`src/rtl/regfile_wr_serializer.sv`:
```
// Two-lane commit write queue feeding the single write port of the register-file RAM.
// Optional same-cycle write-port bypass when the queue is empty: define REGFILE_WR_BYPASS_EN.
module regfile_wr_serializer #(
    parameter int WIDTH = 32,
    parameter int DEPTH = 4
) (
    input  logic                     clk,
    input  logic                     rst,
    input  logic                     w0_valid,
    input  logic [4:0]               w0_addr,
    input  logic [WIDTH-1:0]         w0_data,
    input  logic                     w1_valid,
    input  logic [4:0]               w1_addr,
    input  logic [WIDTH-1:0]         w1_data,
    output logic                     in_ready,
    output logic [4:0]               addrw,
    output logic [WIDTH-1:0]         din,
    output logic                     wea,
    input  logic [4:0]               pend_addr,
    output logic                     pend_hit,
    output logic [WIDTH-1:0]         pend_data,
    output logic [$clog2(DEPTH):0]   count
);
    localparam int PTR_W = $clog2(DEPTH);
    localparam int CNT_W = PTR_W + 1;
    localparam logic [CNT_W-1:0] READY_LIM = CNT_W'(DEPTH - 2);

    logic [PTR_W-1:0] r_head;
    logic [PTR_W-1:0] r_tail;
    logic [CNT_W-1:0] r_count;
    logic [4:0]       r_addr [DEPTH];
    logic [WIDTH-1:0] r_data [DEPTH];

    logic             w_ready;
    logic             w_acc;
    logic             w_v0;
    logic             w_v1;
    logic             w_byp;
    logic             w_pop;
    logic             w_sa_vld;
    logic [4:0]       w_sa_addr;
    logic [WIDTH-1:0] w_sa_data;
    logic             w_sb_vld;
    logic [4:0]       w_out_addr;
    logic [WIDTH-1:0] w_out_data;
    logic [CNT_W-1:0] w_pushes;
    logic [PTR_W-1:0] w_lk_idx;

    // Readiness ignores the same-cycle pop so it stays a pure register decode.
    assign w_ready = (r_count <= READY_LIM);
    assign w_acc   = w_ready && !rst;

    // r0 writes vanish; lane 0 is squashed when lane 1 overwrites the same register.
    assign w_v0 = w0_valid && (w0_addr != 5'd0) && !(w1_valid && (w1_addr == w0_addr));
    assign w_v1 = w1_valid && (w1_addr != 5'd0);

`ifdef REGFILE_WR_BYPASS_EN
    assign w_byp = w_acc && (r_count == '0) && (w_v0 || w_v1);
`else
    assign w_byp = 1'b0;
`endif

    always_comb begin
        w_sa_vld   = 1'b0;
        w_sa_addr  = w0_addr;
        w_sa_data  = w0_data;
        w_sb_vld   = 1'b0;
        w_out_addr = r_addr[r_head];
        w_out_data = r_data[r_head];
        if (w_byp) begin
            if (w_v0) begin
                w_out_addr = w0_addr;
                w_out_data = w0_data;
                if (w_v1) begin
                    w_sa_vld  = 1'b1;
                    w_sa_addr = w1_addr;
                    w_sa_data = w1_data;
                end
            end else begin
                w_out_addr = w1_addr;
                w_out_data = w1_data;
            end
        end else if (w_acc) begin
            if (w_v0) begin
                w_sa_vld = 1'b1;
                w_sb_vld = w_v1;
            end else if (w_v1) begin
                w_sa_vld  = 1'b1;
                w_sa_addr = w1_addr;
                w_sa_data = w1_data;
            end
        end
    end

    assign w_pop    = (r_count != '0) && !rst;
    assign w_pushes = CNT_W'(w_sa_vld) + CNT_W'(w_sb_vld);

    always_ff @(posedge clk) begin
        if (rst) begin
            r_head  <= '0;
            r_tail  <= '0;
            r_count <= '0;
        end else begin
            if (w_pop) begin
                r_head <= r_head + PTR_W'(1);
            end
            r_tail  <= r_tail + w_pushes[PTR_W-1:0];
            r_count <= r_count + w_pushes - CNT_W'(w_pop);
        end
    end

    // Slot B is always lane 1 at tail+1; it is only used when both lanes survive.
    always_ff @(posedge clk) begin
        if (w_sa_vld) begin
            r_addr[r_tail] <= w_sa_addr;
            r_data[r_tail] <= w_sa_data;
        end
        if (w_sb_vld) begin
            r_addr[r_tail + PTR_W'(1)] <= w1_addr;
            r_data[r_tail + PTR_W'(1)] <= w1_data;
        end
    end

    // Walk oldest to youngest so the last match (youngest) wins.
    always_comb begin
        pend_hit  = 1'b0;
        pend_data = '0;
        w_lk_idx  = r_head;
        for (int i = 0; i < DEPTH; i++) begin
            w_lk_idx = r_head + PTR_W'(i);
            if ((CNT_W'(i) < r_count) && (pend_addr != 5'd0) && (r_addr[w_lk_idx] == pend_addr)) begin
                pend_hit  = 1'b1;
                pend_data = r_data[w_lk_idx];
            end
        end
    end

    assign in_ready = w_ready;
    assign wea      = w_pop || w_byp;
    assign addrw    = w_out_addr;
    assign din      = w_out_data;
    assign count    = r_count;

endmodule

```
`config.mk`:
```
export PLATFORM = ihp-sg13g2
export DESIGN_NAME = regfile_wr_serializer
export DESIGN_NICKNAME = d
export VERILOG_FILES = /design/src/rtl/regfile_wr_serializer.sv
export SDC_FILE = /design/constraint.sdc
export NUM_CORES = 1
export LEC_CHECK = 0
export BUFFER_PORTS_ARGS = -buffer_cell sg13g2_buf_1
export CAP_MARGIN = 20
export CORE_MARGIN = 22
export CORE_UTILIZATION = 35
export DETAILED_ROUTE_END_ITERATION = 10
export HOLD_SLACK_MARGIN = 0.08
export PLACE_DENSITY = 0.51
export RECOVER_POWER = 25
export SYNTH_ARGS = -nofsm -noshare
export SYNTH_HDL_FRONTEND = slang
export SYNTH_SLANG_ARGS = --single-unit
```
`constraint.sdc`:
```
create_clock -name clk -period 2.1 [get_ports clk]
set_input_delay 0.42 -clock clk [delete_from_list [all_inputs] [get_ports clk]]
set_output_delay 0.42 -clock clk [all_outputs]
set_load 0.02 [all_outputs]
```
==> impl_metrics.tcl, run 1 <==
set metrics [dict create \
    fanout_violations 1 \
    number_of_cts_inserted_buffers 49 \
    number_of_tap_instances 0 \
    timing.critical_path.cells "buf_1 > buf_8 > buf_1 > buf_1 > buf_1 > mux4_1 > a22oi_1 > nand2_2 > buf_8" \
    detailed_routed_wire_length_on_metal4_um 972 \
    maximum_number_of_pins_on_one_net_before_global_route_repair 17 \
    critical-path-slowest-cell "sg13g2_buf_1" \
    max-cap-violations 0 \
    vdd.ir_drop.worst_mv 5.60 \
    worst_skew_pair.late_latency_ps 380 \
    leakagePower_nw 2590 \
    syn-cell-area_um2 23400 \
    wl_metal2_mm 29.9 \
    cp-end-kind "output port" \
    rsz0062_at_grt "true" \
    antennaDiodeCount 0 \
    tightest_slew_margin_relative_to_the_limit 0.861 \
    io_pins 158 \
    timing_hold_violations_final 0 \
    chipHeight_um 303 \
    delay_contributed_by_the_slowest_stage_of_the_critical_path_ps 320 \
    final.period_utilization 1.24 \
    timing.hold.worst.class "input pin to flop" \
    cts_max_level 5 \
    dpl_worst_slack_ps -210 \
    drc 0 \
    cts.sink_count 157 \
    arrival_ps 2190 \
    critical_path.top_delay_family "buffers and inverters" \
    clock_transition_at_the_registers_of_the_reported_paths_ps 30 \
    fp-row-count 68 \
    layout-area-overhead-vs-synth_pct 20.7 \
    die_area_um2 91600 \
    fin_nets 1630 \
    failed_checks "max-fanout violations, negative setup slack" \
    hold_slack_ps 287 \
    worst_slew_pin_slew_ps 349 \
    setup_viol 33 \
    fp.coreArea_um2 66400 \
    antenna_violating_nets_post_route 0 \
    routed-wl-metal3_mm 25.4 \
    globalRouteTotalUtil 0.0791 \
    netlist-cell-type-count 35 \
    achievable-frequency_ghz 0.383 \
    die_w_um 303 \
    synth.ff_latch_count 157 \
    post_drt_wl_per_cell_um 36.3 \
    drive_above_1_share 0.174 \
    criticalPathCategory "flop to output port" \
    starting_density_of_the_core 0.353 \
    num_vias 9873 \
    layout.cells.most_common "sg13g2_buf_1" \
    finalWorstSetupSlack_ps -510 \
    power_density_nw_per_um2 499 \
    grt_pass1_vias 10405 \
    critical_path.n_buffers_inverters 6 \
    buffer_ports.inserted 157 \
    drt_first_pass_iters 4 \
    status "complete, but fails checks" \
    place_congestion 0.528 \
    cp_data_required_time_ps 1680 \
    worst_path_most_repeated_cell "sg13g2_buf_1" \
    max-clock-path-buffers 3 \
    routed_via_density 6.38 \
    finalWirelength_mm 56.2 \
    synth.yosys.warnings 1 \
    detailed_place_hpwl_mm 43.4 \
    syn-instance-count 1197 \
    final_cell_mix "sg13g2_buf_1, sg13g2_mux2_1, sg13g2_tiehi" \
    ys_dominant_reg_cell "sg13g2_dfrbpq_1" \
    clk_root_buffer_cell "sg13g2_buf_8" \
    synthesized_area_per_cell_um2 19.6 \
    grt_first_pass_wirelength_mm 82.5 \
    grt_antenna_before_repair 0 \
    clock_tree_from_tritoncts "built" \
    dr.first_iter.drc_count 424 \
    globalRoute.totalOverflow 0 \
    period_needed_ps 2610 \
    clock_skew_ps 7.54 \
    seq_area_frac_synth 0.328 \
    critPathLaunchType "flop" \
    timing_max_transition_violations_final 0 \
    worstPathMaxFanout 8 \
]
[layout make-up]
type	instances	area, um^2
Sequential cell	157	7690
Multi-Input combinational cell	770	13200
Clock inverter	3	16.3
Inverter	7	38.1
Clock buffer	49	1500
Timing Repair Buffer	405	4730
Tie cell	157	1140
Fill cell	3974	38100
[per-stage QoR]
| stage | TNS (ps) | cell area [um^2] | power (mW) | utilization | instances |
|---|---|---|---|---|---|
| final | -14320 | 28300 | 14.1 | 0.426 | 1548 |
| after global routing | -20470 | 28300 | 14.8 | 0.426 | 1548 |
| after CTS | -15830 | 28100 | 14.2 | 0.423 | 1537 |
| after detailed placement | -8230 | 25700 | 10.7 | 0.387 | 1471 |
| after global placement | -7560 | 25700 | 10.6 | 0.387 | 1471 |
| after floorplan | 0 | 24600 | 9.87 | - | 1353 |
[cells in the mapped netlist, types with 4 or more instances]
| cell | instances | area [um^2] |
|---|---|---|
| sg13g2_a21o_1 | 6 | 76.2 |
| sg13g2_a21oi_1 | 7 | 63.5 |
| sg13g2_a221oi_1 | 4 | 58.1 |
| sg13g2_a22oi_1 | 111 | 1200 |
| sg13g2_buf_1 | 164 | 1190 |
| sg13g2_buf_16 | 5 | 227 |
| sg13g2_buf_2 | 43 | 390 |
| sg13g2_buf_4 | 35 | 508 |
| sg13g2_buf_8 | 15 | 354 |
| sg13g2_dfrbpq_1 | 157 | 7690 |
| sg13g2_inv_1 | 7 | 38.1 |
| sg13g2_mux2_1 | 190 | 3450 |
| sg13g2_mux4_1 | 143 | 5450 |
| sg13g2_nand2_1 | 189 | 1370 |
| sg13g2_nand2_2 | 30 | 327 |
| sg13g2_nand2b_1 | 4 | 36.3 |
| sg13g2_nand3_1 | 7 | 63.5 |
| sg13g2_nor2_1 | 16 | 116 |
| sg13g2_nor3_1 | 4 | 36.3 |
| sg13g2_o21ai_1 | 7 | 63.5 |
| sg13g2_or4_1 | 4 | 58.1 |
| sg13g2_xnor2_1 | 17 | 247 |
| sg13g2_xor2_1 | 13 | 189 |
[what timing repair did]
action                                  in CTS  in global routing
setup buffers                               14                 16
endpoints found under the setup margin      50                 48
pin swaps                                    9                 12
hold buffers                                 0                  0
resized for setup                          121                 25
gates cloned                                 0                  0
[worst register-to-register path, delay by kind of cell (launching register included)]
| kind | cells | stage delay [ps] |
|---|---|---|
| DFF | 1 | 240 |
| and+or+nand+nor | 2 | 420 |
| muxes | 2 | 340 |
| buffers and inverters | 1 | 310 |
| AOI/OAI and AO/OA | 2 | 420 |
[where the power goes]
group | switching [mW] | internal [mW]
logic | 1.66 | 2.46
clock network | 1.10 | 2.26
registers | 0.951 | 5.69
total | 3.71 | 10.4
[state kept, by name (all words and copies together), names as in the netlist, named ones only]
| signal | count |
|---|---|
| r_head | 2 |
| r_addr | 20 |
| r_tail | 2 |
| count | 3 |
| r_data | 128 |
[worst paths after layout]
path | slack, ps | start | depth (start not counted) | endpoint
worst min-delay path | 290 | w0_data[13] | 3 | r_data[2][13]
worst min register to register | 310 | r_addr[2][2] | 2 | r_addr[2][2]
worst max-delay path | -510 | r_head[0] | 9 | pend_data[25]
worst max register to register | 240 | count[0] | 7 | r_data[3][7]
[cells by family (layout without fill, tap and decap cells)]
family                    count (synthesis)  after routing  share of synthesized area
AOI/OAI and AO/OA                       136            136                     0.0632
and+or+nand+nor                         271            271                     0.0942
buffers and inverters                   269            464                      0.116
DFF                                     157            157                      0.328
other                                     1            157                   0.000310
muxes                                   333            333                      0.380
xor gates and xnor gates                 30             30                     0.0186
[layer usage]
| layer | vias to the layer above | GRT usage | part of all wire |
|---|---|---|---|
| Metal1 | 5113 | - | - |
| Metal2 | 4650 | 0.192 | 0.53 |
| Metal3 | 110 | 0.129 | 0.45 |
| Metal4 | 0 | 0.00111 | 0.017 |
| Metal5 | - | 0 | 0 |
No activity file was read; power rests on OpenSTA's default activity.
==> run 2, diff against run 1 <==
--- a/config.mk
+++ b/config.mk
@@ -7,7 +7,7 @@
 export LEC_CHECK = 0
 export BUFFER_PORTS_ARGS = -buffer_cell sg13g2_buf_1
 export CAP_MARGIN = 20
-export CORE_MARGIN = 22
+export CORE_MARGIN = 20
 export CORE_UTILIZATION = 35
 export DETAILED_ROUTE_END_ITERATION = 10
 export HOLD_SLACK_MARGIN = 0.08
==> run 2 against run 1 <==
Net effect:
- the run still ends with max-fanout violations, negative setup slack unresolved
- first-iteration DRC count increased by 8.3%
- cell count decreased by 0.58%
- sequential cell count unchanged
- cell area decreased by 0.62%
- largest power group unchanged
- clock skew increased by 11 ps
- wire length decreased by 2.3%
- worst hold slack got worse by 13 ps
- non-clock buffer count decreased by 9
- combinational power increased by 1%
- register-to-register slack got worse by 30 ps
==> impl_metrics.tcl, run 2 (synthesis results as in run 1) <==
set metrics [dict create \
    status "complete, but fails checks" \
    failed_checks "max-fanout violations, negative setup slack" \
    wl_metal2_mm 29.2 \
    starting_density_of_the_core 0.358 \
    timing_max_transition_violations_final 0 \
    die_w_um 299 \
    chipHeight_um 299 \
    finalWirelength_mm 55.0 \
    worstPathMaxFanout 8 \
    drive_above_1_share 0.172 \
    power_density_nw_per_um2 502 \
    switch_share 0.261 \
    clock_tree_from_tritoncts "built" \
    drt_first_pass_iters 4 \
    detailed_place_hpwl_mm 43.2 \
    io_pins 158 \
    cp-end-kind "output port" \
    achievable-frequency_ghz 0.396 \
    layout.cells.most_common "sg13g2_buf_1" \
    final.period_utilization 1.20 \
    cp_data_required_time_ps 1680 \
    max-cap-violations 0 \
    worst_skew_pair.late_latency_ps 390 \
    share_seq_of_total_power 0.468 \
    detailed_routed_wire_length_on_metal4_um 833 \
    combinational_cell_fraction_of_total_power 0.295 \
    num_vias 9808 \
    largest_register_ff_count 128 \
    drc 0 \
    power_frac_clock 0.237 \
    criticalPathCategory "flop to output port" \
    antennaDiodeCount 0 \
    clk_root_buffer_cell "sg13g2_buf_8" \
    maximum_number_of_pins_on_one_net_before_global_route_repair 17 \
    fillerInstances 3891 \
    p_int_mw 10.4 \
    clock_skew_ps 18.5 \
    globalRouteTotalUtil 0.0800 \
    routed_via_density 6.37 \
    arrival_ps 2110 \
    max-clock-path-buffers 3 \
    timing.hold.worst.class "input pin to flop" \
    leakagePower_nw 2540 \
    worst_slew_pin_slew_ps 471 \
    number_of_cts_inserted_buffers 49 \
    routed-wl-metal3_mm 24.9 \
    antenna_violating_nets_post_route 0 \
    ctsHoldBuffers 0 \
    tightest_slew_margin_relative_to_the_limit 0.812 \
    vdd.ir_drop.worst_mv 17.2 \
    fanout_violations 1 \
    post_drt_wl_per_cell_um 35.7 \
    fin_nets 1621 \
    dr.first_iter.drc_count 459 \
    final_cell_mix "sg13g2_buf_1, sg13g2_mux2_1, sg13g2_tiehi" \
    dpl_worst_slack_ps -261 \
    die_area_um2 89200 \
    cts_max_level 5 \
    critical-path-slowest-cell "sg13g2_mux4_1" \
    layout-area-overhead-vs-synth_pct 20.0 \
    critPathLaunchType "flop" \
    final-seq-area_um2 7690 \
    timing.critical_path.cells "buf_8 > mux4_1 > xnor2_1 > nand4_1 > or4_1 > a221oi_1 > buf_1 > buf_8 > buf_1 > nand2_2 > nand2_2 > buf_8" \
    fp-row-count 67 \
    setup_viol 38 \
    grt_pass1_vias 10450 \
    fp.coreArea_um2 65400 \
    cts.sink_count 157 \
    multi_input_area_um2 13100 \
    grt_first_pass_wirelength_mm 81.2 \
    period_needed_ps 2530 \
    grt_antenna_before_repair 0 \
    globalRoute.totalOverflow 0 \
    finalWorstSetupSlack_ps -426 \
    power.switching_mw 3.68 \
    placed_area_um2 25700 \
    fin_area_um2 28100 \
    rsz0062_at_grt "true" \
    number_of_tap_instances 0 \
    clock_transition_at_the_registers_of_the_reported_paths_ps 30 \
    timing_hold_violations_final 0 \
    buffer_ports.inserted 157 \
    place_congestion 0.526 \
    registers.top_by_ff_count "r_data" \
    delay_contributed_by_the_slowest_stage_of_the_critical_path_ps 230 \
    worst_path_most_repeated_cell "sg13g2_buf_8" \
]
-- run 2: cell count changes in the layout (fill, tap and decap cells not counted) --
cell,delta
sg13g2_buf_1,-10
sg13g2_buf_2,+4
sg13g2_buf_16,-3
sg13g2_buf_4,-2
sg13g2_buf_8,+2
sg13g2_nor2_1,+2
sg13g2_nor2_2,-2
sg13g2_nand2_1,+1
sg13g2_nand2_2,-1
sg13g2_nor2b_1,+1
sg13g2_nor2b_2,-1
sg13g2_nor3_1,+1
sg13g2_nor3_2,-1
-- run 2: metrics by stage --
stage	util	power [mW]	std cells	hold WS (ps)	setup TNS, ps
6_report	0.430	14.1	1539	275	-13660
5_1_grt	0.430	14.8	1539	228	-20350
4_1_cts	0.427	14.2	1534	219	-15390
3_5_place_dp	0.394	10.7	1474	302	-7020
3_3_place_gp	0.394	10.7	1474	299	-6270
2_1_floorplan	-	9.87	1353	280	0
-- run 2: power by group through the flow --
stage	registers, mW	clock network (mW)	logic (mW)
after floorplan	5.82	0	4.05
after global placement	6.58	0	4.08
after detailed placement	6.63	0	4.12
after CTS	6.60	3.38	4.18
after global routing	6.75	3.52	4.49
final	6.60	3.34	4.16
-- run 2: area by class of cell --
| type | count | share of cell area |
|---|---|---|
| Multi-Input combinational cell | 770 | 0.468 |
| Sequential cell | 157 | 0.274 |
| Timing Repair Buffer | 396 | 0.163 |
| Clock buffer | 49 | 0.0535 |
| Tie cell | 157 | 0.0405 |
| Inverter | 7 | 0.00136 |
| Clock inverter | 3 | 0.000581 |
-- run 2: critical path: cells and delay by family (launching register included) --
family	cells	cell delay [ps]
AO/OA/AOI/OAI	1	190
XOR/XNOR	1	80
buffers and inverters	5	510
flip-flops	1	220
multiplexers	1	230
AND/OR/NAND/NOR	4	500
-- run 2: repair_timing --
action / in CTS / in global routing
pin swaps: 4 / 3
gates resized for setup: 107 / 20
setup endpoints to repair: 54 / 50
setup buffers: 8 / 5
-- run 2: path summary, 6_finish.rpt --
path / start / endpoint / slack (ps) / cells after the start
worst max-delay path: flop / pend_data[5] / -430 / 12
worst max register to register: count[2] / r_addr[1][2] / 210 / 10
worst min-delay path: w0_data[16] / r_data[2][16] / 270 / 3
worst min register to register: r_addr[2][3] / r_addr[2][3] / 310 / 2
-- run 2: routing by layer --
metal,GRT usage,share of wire
Metal5,0,0
Metal4,0.000336,0.015
Metal3,0.132,0.45
Metal2,0.194,0.53
==> run 3, diff against run 2 <==
--- a/config.mk
+++ b/config.mk
@@ -8,10 +8,10 @@
 export BUFFER_PORTS_ARGS = -buffer_cell sg13g2_buf_1
 export CAP_MARGIN = 20
 export CORE_MARGIN = 20
-export CORE_UTILIZATION = 35
+export CORE_UTILIZATION = 49
 export DETAILED_ROUTE_END_ITERATION = 10
 export HOLD_SLACK_MARGIN = 0.08
-export PLACE_DENSITY = 0.51
+export PLACE_DENSITY = 0.68
 export RECOVER_POWER = 25
 export SYNTH_ARGS = -nofsm -noshare
 export SYNTH_HDL_FRONTEND = slang
==> run 3 against run 2 <==
Net effect:
- the run still ends with max-fanout violations, negative setup slack unresolved
- global-route usage up 2.2 points
- maximum frequency up 1.1%
- count of clock-buffer cells in the layout stayed put
- critical path depth is 1 lower
- critical path type unchanged
==> impl_metrics.tcl, run 3 (synthesis results as in run 1) <==
set metrics [dict create \
    tightest_slew_margin_relative_to_the_limit 0.859 \
    post_drt_wl_per_cell_um 34.0 \
    failed_checks "max-fanout violations, negative setup slack" \
    design_power_total_mw 14.1 \
    grt_pass1_vias 10304 \
    cp-end-kind "output port" \
    arrival_ps 2080 \
    final.period_utilization 1.19 \
    antennaDiodeCount 0 \
    layout.cells.most_common "sg13g2_buf_1" \
    worst_slew_pin_slew_ps 354 \
    hold-path-endpoint "r_data[0][23]" \
    fp-row-count 57 \
    finalWorstSetupSlack_ps -399 \
    rrSetupSlack_ps 210 \
    largest_register_ff_count 128 \
    drt_first_pass_iters 5 \
    vdd.ir_drop.worst_mv 12.5 \
    status "complete, but fails checks" \
    place_congestion 0.531 \
    criticalPathCategory "flop to output port" \
    worstPathMaxFanout 8 \
    reg2reg_depth 8 \
    clock_tree_from_tritoncts "built" \
    die_w_um 259 \
    registers.top_by_ff_count "r_data" \
    io_pins 158 \
    timing.hold.worst.class "input pin to flop" \
    fanout_violations 1 \
    hold_path_depth 3 \
    worst_hold_startpoint "w0_data[23]" \
    number_of_cts_inserted_buffers 49 \
    cp_data_required_time_ps 1680 \
    max-cap-violations 0 \
    cts_max_level 5 \
    fp.coreArea_um2 47100 \
    critical_path.reg2reg.endpoint "r_data[2][19]" \
    hold_slack_ps 286 \
    rsz0062_at_grt "true" \
    maximum_number_of_pins_on_one_net_before_global_route_repair 17 \
    fin_nets 1610 \
    antenna_violating_nets_post_route 0 \
    clock_skew_ps 8.17 \
    dr.first_iter.drc_count 501 \
    timing_hold_violations_final 0 \
    clock_transition_at_the_registers_of_the_reported_paths_ps 30 \
    cts.sink_count 157 \
    worst_skew_pair.late_latency_ps 370 \
    drive_above_1_share 0.168 \
    fillerInstances 2349 \
    period_needed_ps 2500 \
    chipHeight_um 259 \
    achievable-frequency_ghz 0.400 \
    number_of_placed_cells_counting_well_taps 1469 \
    critPathLaunchType "flop" \
    num_vias 10084 \
    leakagePower_nw 1430 \
    setup_viol 35 \
    number_of_tap_instances 0 \
    die_area_um2 66900 \
    detailed_place_hpwl_mm 40.1 \
    timing.rr.start "count[0]" \
    globalRoute.totalOverflow 0 \
    grt_antenna_before_repair 0 \
    final_cell_mix "sg13g2_buf_1, sg13g2_mux2_1, sg13g2_nand2_1" \
    globalRouteTotalUtil 0.102 \
    power_density_nw_per_um2 503 \
    drc 0 \
    layout-area-overhead-vs-synth_pct 19.2 \
    max-clock-path-buffers 3 \
    clk_root_buffer_cell "sg13g2_buf_8" \
    final-instance-count-excl-fill 1528 \
    finalWirelength_mm 51.9 \
    buffer_ports.inserted 157 \
    routed_via_density 6.60 \
    ctsHoldBuffers 0 \
    grt_first_pass_wirelength_mm 78.2 \
    starting_density_of_the_core 0.498 \
    timing_max_transition_violations_final 0 \
]
run 3: cell count changes in the layout (fill, tap and decap cells not counted):
cell             previous run  this run
sg13g2_nand2_2             63        61
sg13g2_nand2_1            156       158
sg13g2_nor2b_1              2         1
sg13g2_buf_8              114       108
sg13g2_buf_2               43        40
sg13g2_dfrbpq_2             2         3
sg13g2_dfrbpq_1           155       154
sg13g2_nor2b_2              0         1
sg13g2_buf_1              248       246
run 3: cell type report:
cell class / instances / area [um^2] / area share
clock buffer: 49 / 1500 / 0.0539
tie: 157 / 1140 / 0.0408
inverter: 7 / 38.1 / 0.00136
sequential: 157 / 7700 / 0.276
timing repair buffer: 385 / 4390 / 0.157
clock inverter: 3 / 16.3 / 0.000585
multi-input combinational: 770 / 13100 / 0.471
run 3: metrics by stage:
step | worst slack [ps] | utilization | TNS [ps] | instance area (um^2)
final | -399 | 0.593 | -12030 | 27900
after global routing | -554 | 0.593 | -18670 | 27900
after CTS | -480 | 0.591 | -15250 | 27800
after detailed placement | -184 | 0.544 | -4740 | 25600
after global placement | -174 | 0.544 | -4530 | 25600
after floorplan | 110 | - | 0 | 24600
run 3: routing by layer:
metal	global-route usage	wire, um	vias to the layer above
Metal1	-	-	5080
Metal2	0.257	27600	4761
Metal3	0.160	22800	243
Metal4	0.0000652	1620	0
Metal5	0	0	-
run 3: how the worst max path moves through the flow:
stage | cells past startpoint | slack, ps | end
6_report | 11 | -400 | pend_data[17]
5_1_grt | 11 | -550 | pend_data[17]
4_1_cts | 11 | -480 | pend_data[17]
3_5_place_dp | 11 | -180 | pend_data[7]
3_3_place_gp | 11 | -170 | pend_data[7]
2_1_floorplan | 12 | 110 | pend_data[10]
run 3: where the power goes:
group,internal (mW),switching [mW],total [mW]
Combinational,2.43,1.65,4.08
Sequential,5.69,0.954,6.64
Clock,2.26,1.07,3.33
Total,10.4,3.67,14.1
run 3: what timing repair did:
action / CTS / global route
resized for setup: 106 / 16
setup endpoints to repair: 61 / 54
pin swaps: 9 / 4
gates cloned: 0 / 0
setup buffers: 4 / 4
run 3: critical path, stage by stage (launching register included):
cell             delay (ps)
sg13g2_dfrbpq_2         180
sg13g2_buf_8             90
sg13g2_mux4_1           260
sg13g2_xnor2_1           90
sg13g2_nand4_1          170
sg13g2_or4_1            230
sg13g2_a221oi_1         220
sg13g2_buf_8            170
sg13g2_buf_16           100
sg13g2_nand2_2           50
sg13g2_nand2_2           60
sg13g2_buf_8             90
